File: src/rtl/cache_mem_arbiter_if.sv
// Shared-RAM port bundle: icache and dcache request/response lines plus the RAM side.
// The arbiter uses the slave modport; the caches/RAM environment uses master.
interface cache_mem_arbiter_if #(
    parameter int WORD_W = 32
);
    logic              iREN;
    logic [WORD_W-1:0] iaddr;
    logic              iwait;
    logic [WORD_W-1:0] iload;
    logic              dREN;
    logic              dWEN;
    logic [WORD_W-1:0] daddr;
    logic [WORD_W-1:0] dstore;
    logic              dwait;
    logic [WORD_W-1:0] dload;
    logic              ramREN;
    logic              ramWEN;
    logic [WORD_W-1:0] ramaddr;
    logic [WORD_W-1:0] ramstore;
    logic [WORD_W-1:0] ramload;
    logic              ramready;

    modport slave (
        input  iREN, iaddr, dREN, dWEN, daddr, dstore, ramload, ramready,
        output iwait, iload, dwait, dload, ramREN, ramWEN, ramaddr, ramstore
    );

    modport master (
        output iREN, iaddr, dREN, dWEN, daddr, dstore, ramload, ramready,
        input  iwait, iload, dwait, dload, ramREN, ramWEN, ramaddr, ramstore
    );
endinterface

File: src/rtl/cache_mem_arbiter.sv
// Arbitrates icache/dcache word accesses onto one RAM port with a grant watchdog.
// ARB_ROUND_ROBIN_EN selects round-robin tie breaking; default is dcache priority.
module cache_mem_arbiter #(
    parameter int WORD_W  = 32,
    parameter int TIMEOUT = 255,
    parameter int CNT_W   = 8
) (
    input  logic                 CLK,
    input  logic                 nRST,
    cache_mem_arbiter_if.slave   bus,
    output logic                 timeout
);
    // state     | meaning
    // S_IDLE    | no grant; RAM port idle, new request sampled here
    // S_GRANT_I | icache owns the RAM port until ready, drop or watchdog
    // S_GRANT_D | dcache owns the RAM port until ready, drop or watchdog
    localparam logic [1:0] S_IDLE    = 2'd0;
    localparam logic [1:0] S_GRANT_I = 2'd1;
    localparam logic [1:0] S_GRANT_D = 2'd2;

    localparam logic [CNT_W-1:0] WD_LAST = CNT_W'(TIMEOUT - 1);
    localparam logic [CNT_W-1:0] WD_MAX  = '1;

    logic [1:0]        state, state_nxt;
    logic [CNT_W-1:0]  wd_cnt, wd_nxt;
    logic              last_grant, last_nxt;
    logic              timeout_nxt;
    logic              ireq, dreq, pick_d;
    logic [WORD_W-1:0] addr_sel, store_sel;

    assign ireq = bus.iREN;
    assign dreq = bus.dREN | bus.dWEN;

`ifdef ARB_ROUND_ROBIN_EN
    assign pick_d = ~last_grant;
`else
    assign pick_d = 1'b1;
`endif

    always_comb begin
        bus.ramREN = 1'b0;
        bus.ramWEN = 1'b0;
        addr_sel   = '0;
        store_sel  = '0;
        case (state)
            S_GRANT_I: begin
                bus.ramREN = bus.iREN;
                addr_sel   = bus.iaddr;
            end
            S_GRANT_D: begin
                bus.ramREN = bus.dREN & ~bus.dWEN;
                bus.ramWEN = bus.dWEN;
                addr_sel   = bus.daddr;
                store_sel  = bus.dstore;
            end
            default: ;
        endcase
    end

    assign bus.ramaddr  = addr_sel;
    assign bus.ramstore = store_sel;
    assign bus.iwait    = ~((state == S_GRANT_I) & bus.ramready & ireq);
    assign bus.dwait    = ~((state == S_GRANT_D) & bus.ramready & dreq);
    assign bus.iload    = bus.ramload;
    assign bus.dload    = bus.ramload;

    always_comb begin
        state_nxt   = state;
        wd_nxt      = wd_cnt;
        last_nxt    = last_grant;
        timeout_nxt = timeout;
        case (state)
            S_IDLE: begin
                wd_nxt = '0;
                if (dreq && ireq) begin
                    state_nxt = pick_d ? S_GRANT_D : S_GRANT_I;
                    last_nxt  = pick_d;
                end else if (dreq) begin
                    state_nxt = S_GRANT_D;
                    last_nxt  = 1'b1;
                end else if (ireq) begin
                    state_nxt = S_GRANT_I;
                    last_nxt  = 1'b0;
                end
            end
            S_GRANT_I, S_GRANT_D: begin
                // Completion and requester withdrawal both end the grant silently.
                if (bus.ramready || ((state == S_GRANT_I) ? !ireq : !dreq)) begin
                    state_nxt = S_IDLE;
                    wd_nxt    = '0;
                end else if (wd_cnt == WD_LAST) begin
                    state_nxt   = S_IDLE;
                    wd_nxt      = '0;
                    timeout_nxt = 1'b1;
                end else if (wd_cnt != WD_MAX) begin
                    wd_nxt = wd_cnt + 1'b1;
                end
            end
            default: begin
                state_nxt = S_IDLE;
                wd_nxt    = '0;
            end
        endcase
    end

    always_ff @(posedge CLK or negedge nRST) begin
        if (!nRST) begin
            state      <= S_IDLE;
            wd_cnt     <= '0;
            last_grant <= 1'b1;
            timeout    <= 1'b0;
        end else begin
            state      <= state_nxt;
            wd_cnt     <= wd_nxt;
            last_grant <= last_nxt;
            timeout    <= timeout_nxt;
        end
    end
endmodule

File: src/flat_wrapper.sv
// flat-port wrapper written by rule: the top's interface ports become plain ports
module cache_mem_arbiter_flat 
#(
    parameter int WORD_W  = 32,
    parameter int TIMEOUT = 255,
    parameter int CNT_W   = 8
)
  (CLK, nRST, timeout, bus_iREN, bus_iaddr, bus_dREN, bus_dWEN, bus_daddr, bus_dstore, bus_ramload, bus_ramready, bus_iwait, bus_iload, bus_dwait, bus_dload, bus_ramREN, bus_ramWEN, bus_ramaddr, bus_ramstore);
  cache_mem_arbiter_if #(.WORD_W(WORD_W)) bus_i ();
  input  logic CLK;
  input  logic nRST;
  output logic timeout;
  input wire logic [$bits(bus_i.iREN)-1:0] bus_iREN;
  input wire logic [$bits(bus_i.iaddr)-1:0] bus_iaddr;
  input wire logic [$bits(bus_i.dREN)-1:0] bus_dREN;
  input wire logic [$bits(bus_i.dWEN)-1:0] bus_dWEN;
  input wire logic [$bits(bus_i.daddr)-1:0] bus_daddr;
  input wire logic [$bits(bus_i.dstore)-1:0] bus_dstore;
  input wire logic [$bits(bus_i.ramload)-1:0] bus_ramload;
  input wire logic [$bits(bus_i.ramready)-1:0] bus_ramready;
  output wire logic [$bits(bus_i.iwait)-1:0] bus_iwait;
  output wire logic [$bits(bus_i.iload)-1:0] bus_iload;
  output wire logic [$bits(bus_i.dwait)-1:0] bus_dwait;
  output wire logic [$bits(bus_i.dload)-1:0] bus_dload;
  output wire logic [$bits(bus_i.ramREN)-1:0] bus_ramREN;
  output wire logic [$bits(bus_i.ramWEN)-1:0] bus_ramWEN;
  output wire logic [$bits(bus_i.ramaddr)-1:0] bus_ramaddr;
  output wire logic [$bits(bus_i.ramstore)-1:0] bus_ramstore;
  assign bus_i.iREN = bus_iREN;
  assign bus_i.iaddr = bus_iaddr;
  assign bus_i.dREN = bus_dREN;
  assign bus_i.dWEN = bus_dWEN;
  assign bus_i.daddr = bus_daddr;
  assign bus_i.dstore = bus_dstore;
  assign bus_i.ramload = bus_ramload;
  assign bus_i.ramready = bus_ramready;
  assign bus_iwait = bus_i.iwait;
  assign bus_iload = bus_i.iload;
  assign bus_dwait = bus_i.dwait;
  assign bus_dload = bus_i.dload;
  assign bus_ramREN = bus_i.ramREN;
  assign bus_ramWEN = bus_i.ramWEN;
  assign bus_ramaddr = bus_i.ramaddr;
  assign bus_ramstore = bus_i.ramstore;
  cache_mem_arbiter #(.WORD_W(WORD_W), .TIMEOUT(TIMEOUT), .CNT_W(CNT_W)) u_core (.CLK(CLK), .nRST(nRST), .bus(bus_i), .timeout(timeout));
endmodule
File: config.mk
export PLATFORM = asap7
export DESIGN_NAME = cache_mem_arbiter_flat
export DESIGN_NICKNAME = d
export VERILOG_FILES = /design/src/rtl/cache_mem_arbiter_if.sv /design/src/rtl/cache_mem_arbiter.sv /design/src/flat_wrapper.sv
export SDC_FILE = /design/constraint.sdc
export NUM_CORES = 1
export LEC_CHECK = 0
export ABC_AREA = 1
export ABC_CLOCK_PERIOD_IN_PS = 250
export BUFFER_PORTS_ARGS = -buffer_cell BUFx4_ASAP7_75t_R
export CORE_MARGIN = 2
export CORE_UTILIZATION = 36
export CORNER = BC
export DETAILED_ROUTE_END_ITERATION = 10
export GPL_TIMING_DRIVEN = 0
export HOLD_SLACK_MARGIN = 15.0
export PLACE_DENSITY = 0.9
export SETUP_SLACK_MARGIN = 20.0
export SLEW_MARGIN = 20
export SYNTH_ARGS = -nofsm -noshare
export SYNTH_HDL_FRONTEND = slang
export SYNTH_SLANG_ARGS = --single-unit
File: constraint.sdc
# times in ps, capacitances in fF
create_clock -name CLK -period 250 [get_ports CLK]
set_input_delay 0 -clock CLK [delete_from_list [all_inputs] [get_ports CLK]]
set_output_delay 0 -clock CLK [all_outputs]
set_load 2 [all_outputs]
==> flow_metrics.tcl, run 1 <==
set metrics [dict create \
    status "complete, no violations" \
    die_area_um2 146.5 \
    synth_comb_area_leader "buffers and inverters" \
    setup_viol 0 \
    synth_xor_area_share_pct 3.393 \
    syn_area_um2 23.63 \
    clkLatencyLatePin_ps 30 \
    fillerInstances 329 \
    p_leak_uw 0.03151 \
    yosys.cell_types.count 25 \
    grt_max_degree 12 \
    die_h_um 12.10 \
    wl_per_cell_um 2.664 \
    max_slew.worst_pin.slew_ps 43.54 \
    path_delay_family "buffers and inverters" \
    multiInputGateArea_um2 12.89 \
    total_power_uw 996.7 \
    synth_area_leader_cell "BUFx2" \
    grt_first_pass_wirelength_um 2025 \
    synth-compound-area-share_pct 26.53 \
    routed_wl_um 1425 \
    synthToLayoutAreaGrowth_pct 114.1 \
    ir_drop_mv 4.846 \
    place_area_um2 49.64 \
    whs_ps 20.28 \
    timing.fmax_mhz 5102 \
    crit_type "register to output pin" \
    finalHoldViolations 0 \
    grt_usage_pct 11.22 \
    routed_via_density 5.976 \
    clock_skew_ps 1.802 \
    drc_errors 0 \
    num_rows 29 \
    num_antenna_cells 0 \
    postSynth.asyncResetShare_pct 100.0 \
    fin_setup_tns_ps 0 \
    cts.clk_slew.worst_paths_ps 16 \
    path_max_fanout 10 \
    yosysSeqAreaShare_pct 17.64 \
    stdcell_area_um2 50.59 \
    num_vias 3197 \
    path_cells "BUFx4f -> NAND2x2 -> INVx1 -> BUFx2 -> AO22x1 -> BUFx4" \
    rsz0062_at_grt "no" \
    hold_path.class "primary input to async pin" \
    cp_data_required_time_ps 250 \
    synth_most_common_cell "BUFx2" \
    ys_seq_elements 11 \
    synth-simple-area-share_pct 24.61 \
    ys_warn_count 1 \
    cp.arrival_ps 196 \
    final_util_pct 80.31 \
    drv_cap 0 \
    cp-end-kind "output pin" \
    synth-main-ff-cell "DFFASRHQNx1" \
    yosys.area_share.adder_pct 0 \
    numCtsBuffers 3 \
    place.gp.congestion 0.5904 \
    yosysTopAreaCellShare_pct 23.75 \
    io_buffers 234 \
    firstDrtPassIters 2 \
    post-route-period-util_pct 78.39 \
    cpMaxStageDelayCell "DFFASRHQNx1" \
    num-nets-final 612 \
    coreArea_um2 63.00 \
    report.final.slew_viol_count 0 \
    numClockSinks 11 \
    ios 267 \
    start_kind "register" \
    grt_pass1_vias 3029 \
    synth.area.top_cells "BUFx2 24%, AO22x1 18%, DFFASRHQNx1 18%" \
    cts_max_level 1 \
    regArea_um2 4.170 \
    ant_nets 0 \
    layout_min_cycle_time_ps 196.0 \
    start_util_pct 37.51 \
    hpwl_um 1312 \
    drive_gt1_share_pct 71.28 \
    powerDensity_nw_per_um2 19700 \
    slew-limit-headroom_pct 86.39 \
    synth_commonest_cells "77 x BUFx2, 34 x AND3x1, 32 x AO22x1" \
    avgSynthCellArea_um2 0.1074 \
    cts_max_path_buffers 2 \
    cpPeakStageDelay_ps 45 \
    cts_root_buf "BUFx2" \
    syn-instance-count 220 \
    cts_tree "done" \
    dr.first_iter.drc_count 68 \
    overflow 0 \
    dieWidth_um 12.10 \
    crit_buf_inv 4 \
]
[repair_timing]
item	4_1_cts	5_1_grt
setup buffers	0	0
resized for setup	0	0
hold endpoints to repair	13	0
hold buffers	9	0
[worst min-delay path, stage by stage]
cell	delay (ps)
BUFx2	10
BUFx2	11
BUFx2	11
BUFx4	16
BUFx2	24
[worst paths after layout]
path / startpoint / endpoint / slack (ps) / depth (start not counted)
min in group CLK: bus_iREN / u_core.state[1] / 22 / 6
worst min register to register: u_core.wd_cnt[7] / u_core.wd_cnt[7] / 44 / 1
max in group asynchronous: nRST / u_core.state[1] / 218 / 5
worst max-delay path: u_core.state[0] / bus_ramaddr[6] / 54 / 6
worst max register to register: u_core.state[0] / u_core.wd_cnt[2] / 76 / 7
worst min-delay path: nRST / u_core.wd_cnt[0] / 20 / 5
[power breakdown]
part	internal (uW)	switching (uW)
logic	493	398
registers	54.8	6.58
clock network	21.2	23.0
total	569	428
[placed cells by master (no fill, tap or decap), types with 2 or more instances in the layout]
cell,count
AND3x1,34
AND4x1,2
AO22x1,32
AOI21x1,12
BUFx2,90
BUFx4,234
DFFASRHQNx1,11
INVx1,11
NAND2x1,5
NAND2x2,2
NOR2x1,8
NOR2x2,4
OAI21x1,4
OR3x1,2
OR4x1,2
TIEHIx1,11
XNOR2x2,2
XOR2x2,3
[area by class of cell]
type                       count  area share (%)
buffer                        79           11.61
clock buffer                   4          0.5764
inverter                      13           1.297
multi-input combinational    116           25.48
sequential                    11           8.242
tap                           58           3.343
tie                           11          0.9510
timing repair buffer         243           48.50
[metal layers]
metal	routed length, um	global-route usage [%]
M2	378	17.33
M3	581	20.99
M4	289	10.84
M5	175	6.641
M6	0	0
M7	0	0
[registers in the layout (all words and copies together) (netlist names)]
signal          flops
u_core.timeout      1
u_core.wd_cnt       8
u_core.state        2
[logic make-up after synthesis]
logic type / count (synthesis)
DFF: 11
and+or+nand+nor: 61
xor gates and xnor gates: 5
other: 1
buffers and inverters: 92
AOI/OAI and AO/OA: 50
[stage by stage]
stage                     setup WS (ps)  std cells
after floorplan                   90.09        230
after global placement            81.03        522
after detailed placement          79.42        522
after CTS                         55.44        535
after global routing              46.36        535
final                             54.01        535
Power figures use the tool's default switching activity.
==> run 2, diff against run 1 <==
--- a/config.mk
+++ b/config.mk
@@ -6,15 +6,15 @@
 export NUM_CORES = 1
 export LEC_CHECK = 0
 export ABC_AREA = 1
-export ABC_CLOCK_PERIOD_IN_PS = 250
+export ABC_CLOCK_PERIOD_IN_PS = 160
 export BUFFER_PORTS_ARGS = -buffer_cell BUFx4_ASAP7_75t_R
 export CORE_MARGIN = 2
-export CORE_UTILIZATION = 36
+export CORE_UTILIZATION = 30
 export CORNER = BC
 export DETAILED_ROUTE_END_ITERATION = 10
 export GPL_TIMING_DRIVEN = 0
 export HOLD_SLACK_MARGIN = 15.0
-export PLACE_DENSITY = 0.9
+export PLACE_DENSITY = 0.8
 export SETUP_SLACK_MARGIN = 20.0
 export SLEW_MARGIN = 20
 export SYNTH_ARGS = -nofsm -noshare
==> constraint.sdc (replaced) <==
# times in ps, capacitances in fF
create_clock -name CLK -period 160 [get_ports CLK]
set_input_delay 0 -clock CLK [delete_from_list [all_inputs] [get_ports CLK]]
set_output_delay 0 -clock CLK [all_outputs]
set_load 2 [all_outputs]
==> run 2 against run 1 <==
  * The run now ends with negative setup slack unresolved
  * Flip-flop and latch count did not move
  * Count of clock-buffer cells in the layout stayed put
  * Combinational power grew 110%
  * Final cell count increased by 4.1%
  * Core utilization down 6.6 points
  * Via count fell by 0.72%
  * Power up 110%
  * Sequential share of layout area decreased by 0.80 points
  * Global-route usage down 1.7 points
  * Die area up 13%
  * Non-clock buffer count up 15
  * Critical path depth up 3
==> flow_metrics.tcl, run 2 (same netlist as run 1, synthesis figures left out) <==
set metrics [dict create \
    top_regs "u_core.wd_cnt: 8 flops, u_core.state: 2 flops, u_core.timeout: 1 flops" \
    powerDensity_nw_per_um2 37010 \
    cpMaxStageDelayCell "DFFASRHQNx1" \
    cts.clk_slew.worst_paths_ps 15 \
    status "finished, violations left" \
    cts_max_path_buffers 2 \
    slew-limit-headroom_pct 87.00 \
    switching_share_pct 38.42 \
    rr_worst_depth 9 \
    clockPowerShare_pct 3.2 \
    post-route-period-util_pct 107.5 \
    cpPeakStageDelay_ps 43 \
    num_antenna_cells 0 \
    ios 267 \
    hpwl_um 1238 \
    clock_skew_ps 1.686 \
    drive_gt1_share_pct 79.72 \
    finalHoldViolations 0 \
    r2r_end "u_core.wd_cnt[3]" \
    dr.first_iter.drc_count 56 \
    num_rows 32 \
    hold_path.class "primary input to register" \
    setup_viol 72 \
    firstDrtPassIters 3 \
    cts_max_level 1 \
    die_h_um 12.88 \
    cp-end-kind "register" \
    max_slew.worst_pin.slew_ps 41.61 \
    path_cells "BUFx6f -> INVx6 -> NAND2x2 -> BUFx6f -> AOI21x1 -> INVx2 -> NOR2x2 -> NAND2x2 -> AOI21x1" \
    numCtsBuffers 3 \
    top_register "u_core.wd_cnt" \
    routed_via_density 5.698 \
    routed_wl_um 1397 \
    hold_start "bus_dREN" \
    cts_root_buf "BUFx2" \
    seq_power_share_pct 4.6 \
    grt_usage_pct 9.520 \
    drv_cap 0 \
    internal_power_uw 1278 \
    cp_data_required_time_ps 176 \
    start_kind "register" \
    crit-reg2reg-launch "u_core.state[1]" \
    io_buffers 234 \
    grt_first_pass_wirelength_um 1942 \
    grt_max_degree 12 \
    cp.arrival_ps 188 \
    overflow 0 \
    path_max_fanout 8 \
    crit_type "register to register" \
    die_area_um2 165.8 \
    largest_reg_flops 8 \
    violations "negative setup slack" \
    total_power_uw 2075 \
    layout_min_cycle_time_ps 172.0 \
    coreArea_um2 76.05 \
    num_vias 3174 \
    report.final.slew_viol_count 0 \
    grt_pass1_vias 3079 \
    place_area_um2 49.83 \
    layout_commonest_cell "BUFx4" \
    place.gp.congestion 0.5577 \
    fin_setup_tns_ps -581.2 \
    wl_per_cell_um 2.508 \
    whs_path_depth 5 \
    ir_drop_mv 10.83 \
    ant_nets 0 \
    crit_buf_inv 4 \
    min_to "u_core.state[1]" \
    rsz0062_at_grt "yes" \
    stdcell_area_um2 56.06 \
    p_comb_share_pct 92.1 \
    path_delay_family "buffers and inverters" \
    p_leak_uw 0.03854 \
    layout_common_cells "198 x BUFx4, 76 x BUFx2, 51 x BUFx6f" \
    final_util_pct 73.72 \
    drc_errors 0 \
    reg2reg_slack_ps -12 \
    finalWorstSetupSlack_ps -11.97 \
    synthToLayoutAreaGrowth_pct 137.2 \
    numClockSinks 11 \
    num-nets-final 628 \
    start_util_pct 31.08 \
    p_sw_uw 797.1 \
    clkLatencyLatePin_ps 29 \
    cts_tree "done" \
    timing.fmax_mhz 5815 \
    dieWidth_um 12.88 \
]
## run 2: changes by cell type in the layout (fill, tap and decap cells not counted), moves of 9 or more
cell / before / now
BUFx6f: 1 / 51
BUFx4: 234 / 198
AO22x1: 32 / 0
AO22x2: 0 / 32
BUFx2: 90 / 76
BUFx3: 0 / 9
## run 2: final cells by class
type                            instances  area [um^2]
Inverter                               13       0.7290
Timing Repair inverter                  1      0.05832
Clock buffer                            4       0.2916
Multi-Input combinational cell        116        13.53
Fill cell                             362        19.99
Tap cell                               64        1.866
Tie cell                               11       0.4811
Buffer                                 79        7.144
Sequential cell                        11        4.170
Timing Repair Buffer                  258        27.79
## run 2: metal layers
metal	global-route usage [%]	part of all wire, %	up-vias	wire length, um
M2	15.69	28	1462	393
M4	8.173	19	148	272
M7	0	0	-	0
M1	-	-	1230	-
M3	17.83	40	332	558
M5	5.542	12	2	172
M6	0	0	0	0
## run 2: worst register-to-register path, stage delays in order, from the launching register on
cell	delay (ps)
DFFASRHQNx1	43
BUFx6f	18
INVx6	7
NAND2x2	11
BUFx6f	15
AOI21x1	11
INVx2	8
NOR2x2	11
NAND2x2	18
AOI21x1	16
## run 2: timing repair
item,CTS,global route
gates cloned,4,0
pin swaps,39,8
gates resized for setup,144,16
hold endpoints to repair,14,0
hold buffers,8,0
setup buffers,10,3
endpoints found under the setup margin,76,79
## run 2: worst max path at each step
stage / startpoint / to / depth (start not counted)
floorplan: u_core.state[1] / u_core.wd_cnt[0] / 8
global placement: u_core.state[1] / u_core.wd_cnt[0] / 8
detailed placement: u_core.state[1] / u_core.wd_cnt[1] / 8
CTS: u_core.state[1] / u_core.wd_cnt[3] / 9
global route: u_core.state[1] / u_core.wd_cnt[3] / 9
finish: u_core.state[1] / u_core.wd_cnt[3] / 9
## run 2: power by group through the flow
stage	Combinational (uW)	Sequential, uW	Clock [uW]
6_report	1910	96.5	67.0
3_3_place_gp	1380	97.5	0
3_5_place_dp	1380	98.1	0
5_1_grt	1970	97.2	71.0
4_1_cts	1840	96.6	67.6
2_1_floorplan	725	97.3	0
## run 2: per-stage QoR
stage                     cells  setup WS (ps)  hold WS (ps)
after floorplan             230          1.349        -16.90
after global placement      528         -6.827         9.653
after detailed placement    528         -8.752         9.637
after CTS                   554         -11.97         17.95
after global routing        557         -20.26         19.09
final                       557         -11.97         19.33
==> run 3, diff against run 2 <==
--- a/config.mk
+++ b/config.mk
@@ -8,6 +8,7 @@
 export ABC_AREA = 1
 export ABC_CLOCK_PERIOD_IN_PS = 160
 export BUFFER_PORTS_ARGS = -buffer_cell BUFx4_ASAP7_75t_R
+export CORE_ASPECT_RATIO = 1.5
 export CORE_MARGIN = 2
 export CORE_UTILIZATION = 30
 export CORNER = BC
==> run 3 against run 2 <==
  * The run still ends with negative setup slack unresolved
  * Core utilization up 1.5 points
  * Clock skew fell by 0.13 ps
  * Sequential power up 0.4%
  * First-iteration DRC count shrank 30%
  * Combinational power about the same
  * Register-to-register slack got worse by 4 ps
  * Fmax is 2.2% lower
  * Die area rose by 0.90%
  * Critical path type is now register to output pin
  * Critical endpoint is now bus_ramaddr[5]
  * Largest cell class unchanged
  * Largest power group unchanged
==> flow_metrics.tcl, run 3 (same netlist as run 1, synthesis figures left out) <==
set metrics [dict create \
    hold_path.class "primary input to register" \
    grt_usage_pct 9.370 \
    cts_root_buf "BUFx2" \
    r2r_end "u_core.wd_cnt[5]" \
    die_h_um 14.87 \
    grt_first_pass_wirelength_um 1953 \
    reg2reg_slack_ps -16 \
    num_antenna_cells 0 \
    report.final.slew_viol_count 0 \
    cp-end-kind "output pin" \
    crit-reg2reg-launch "u_core.state[1]" \
    firstDrtPassIters 3 \
    layout_commonest_cell "BUFx4" \
    multiInputGateArea_um2 13.47 \
    slew-limit-headroom_pct 87.05 \
    m3WireLength_um 553 \
    drive_gt1_share_pct 79.72 \
    setup_viol 75 \
    cts_tree "done" \
    rr_worst_depth 9 \
    drt-m2-wl_um 371 \
    start_kind "register" \
    routed_via_density 5.444 \
    regArea_um2 4.170 \
    dieWidth_um 11.25 \
    finalWorstSetupSlack_ps -15.93 \
    grt_pass1_vias 3193 \
    fillerInstances 373 \
    ir_drop_mv 9.531 \
    timing.fmax_mhz 5684 \
    wl_per_cell_um 2.372 \
    clock_skew_ps 1.552 \
    clkLatencyLatePin_ps 29 \
    crit_type "register to output pin" \
    layout_min_cycle_time_ps 175.9 \
    cp.arrival_ps 176 \
    powerDensity_nw_per_um2 36880 \
    ant_nets 0 \
    numClockSinks 11 \
    path_max_fanout 10 \
    largest_reg_flops 8 \
    cts_max_level 1 \
    num_vias 3136 \
    place.gp.congestion 0.5551 \
    cts_max_path_buffers 2 \
    start_util_pct 31.25 \
    drv_cap 0 \
    drc_errors 0 \
    top_regs "u_core.wd_cnt: 8 flops, u_core.state: 2 flops, u_core.timeout: 1 flops" \
    grt_max_degree 12 \
    endpoint "bus_ramaddr[5]" \
    routed_wl_um 1366 \
    cts.clk_slew.worst_paths_ps 15 \
    overflow 0 \
    place_inst 542 \
    coreArea_um2 75.63 \
    max_slew.worst_pin.slew_ps 41.45 \
    stdcell_area_um2 56.89 \
    io_buffers 234 \
    layout_common_cells "195 x BUFx4, 75 x BUFx2, 51 x BUFx6f" \
    synthToLayoutAreaGrowth_pct 140.7 \
    dr.first_iter.drc_count 39 \
    fin_cells 576 \
    top_register "u_core.wd_cnt" \
    place_area_um2 50.24 \
    crit_path_start "u_core.state[1]" \
    ios 267 \
    violations "negative setup slack" \
    status "finished, violations left" \
    finalHoldViolations 0 \
    num_rows 39 \
    post-route-period-util_pct 110.0 \
    p_leak_uw 0.03902 \
    numCtsBuffers 3 \
    num-nets-final 633 \
    rsz0062_at_grt "yes" \
    cp_data_required_time_ps 160 \
    hpwl_um 1199 \
    final_util_pct 75.23 \
    wl_m4_um 267 \
    die_area_um2 167.3 \
]
run 3: how the worst min path moves through the flow:
stage / startpoint / endpoint / slack (ps) / cells after the start
after floorplan: nRST / u_core.state[0] / -17 / 0
after global placement: nRST / u_core.wd_cnt[0] / 9 / 1
after detailed placement: nRST / u_core.wd_cnt[2] / 10 / 1
final: bus_ramready / u_core.state[0] / 17 / 6
after global routing: bus_ramready / u_core.state[0] / 18 / 6
after CTS: bus_ramready / u_core.state[0] / 17 / 6
run 3: repair_timing:
action	4_1_cts	5_1_grt
endpoints found under the hold margin	13	0
endpoints found under the setup margin	76	79
pin swaps	42	7
setup buffers	16	2
gates cloned	4	1
hold buffers	7	0
gates resized for setup	159	3
run 3: layer usage:
metal	track usage [%]	vias to the layer above	share of wire, %
M2	15.05	1457	27
M6	0	0	0
M5	6.592	0	13
M1	-	1240	-
M4	8.102	132	20
M7	0	-	0
M3	17.02	307	40
run 3: area by class of cell:
cell class	instances	share of cell area, %
tap	78	3.998
sequential	11	7.330
timing repair buffer	263	49.72
tie	11	0.8457
buffer	79	12.56
timing repair inverter	1	0.1025
inverter	13	1.256
multi-input combinational	116	23.68
clock buffer	4	0.5126
run 3: power breakdown:
group	leakage (uW)	switching, uW	internal [uW]
Clock	0.000174	34.4	33.1
Sequential	0.00112	11.2	85.7
Combinational	0.0377	752	1180
run 3: worst max-delay path, cell delays in order (launching register included):
cell and delay (ps):
DFFASRHQNx1 44, BUFx6f 18, INVx6 8, NOR2x2 18, BUFx6f 22, AO22x2 21, BUFx6f 13
run 3: through the flow:
step	total power [uW]	hold WS [ps]	setup TNS, ps	setup slack (ps)
after global placement	1472	9.425	-59.90	-7.281
after floorplan	821.9	-16.90	0	1.349
after CTS	2083	16.57	-562.5	-13.47
after detailed placement	1477	9.695	-89.88	-8.632
final	2098	17.12	-796.1	-15.93
after global routing	2169	18.14	-1190	-21.58
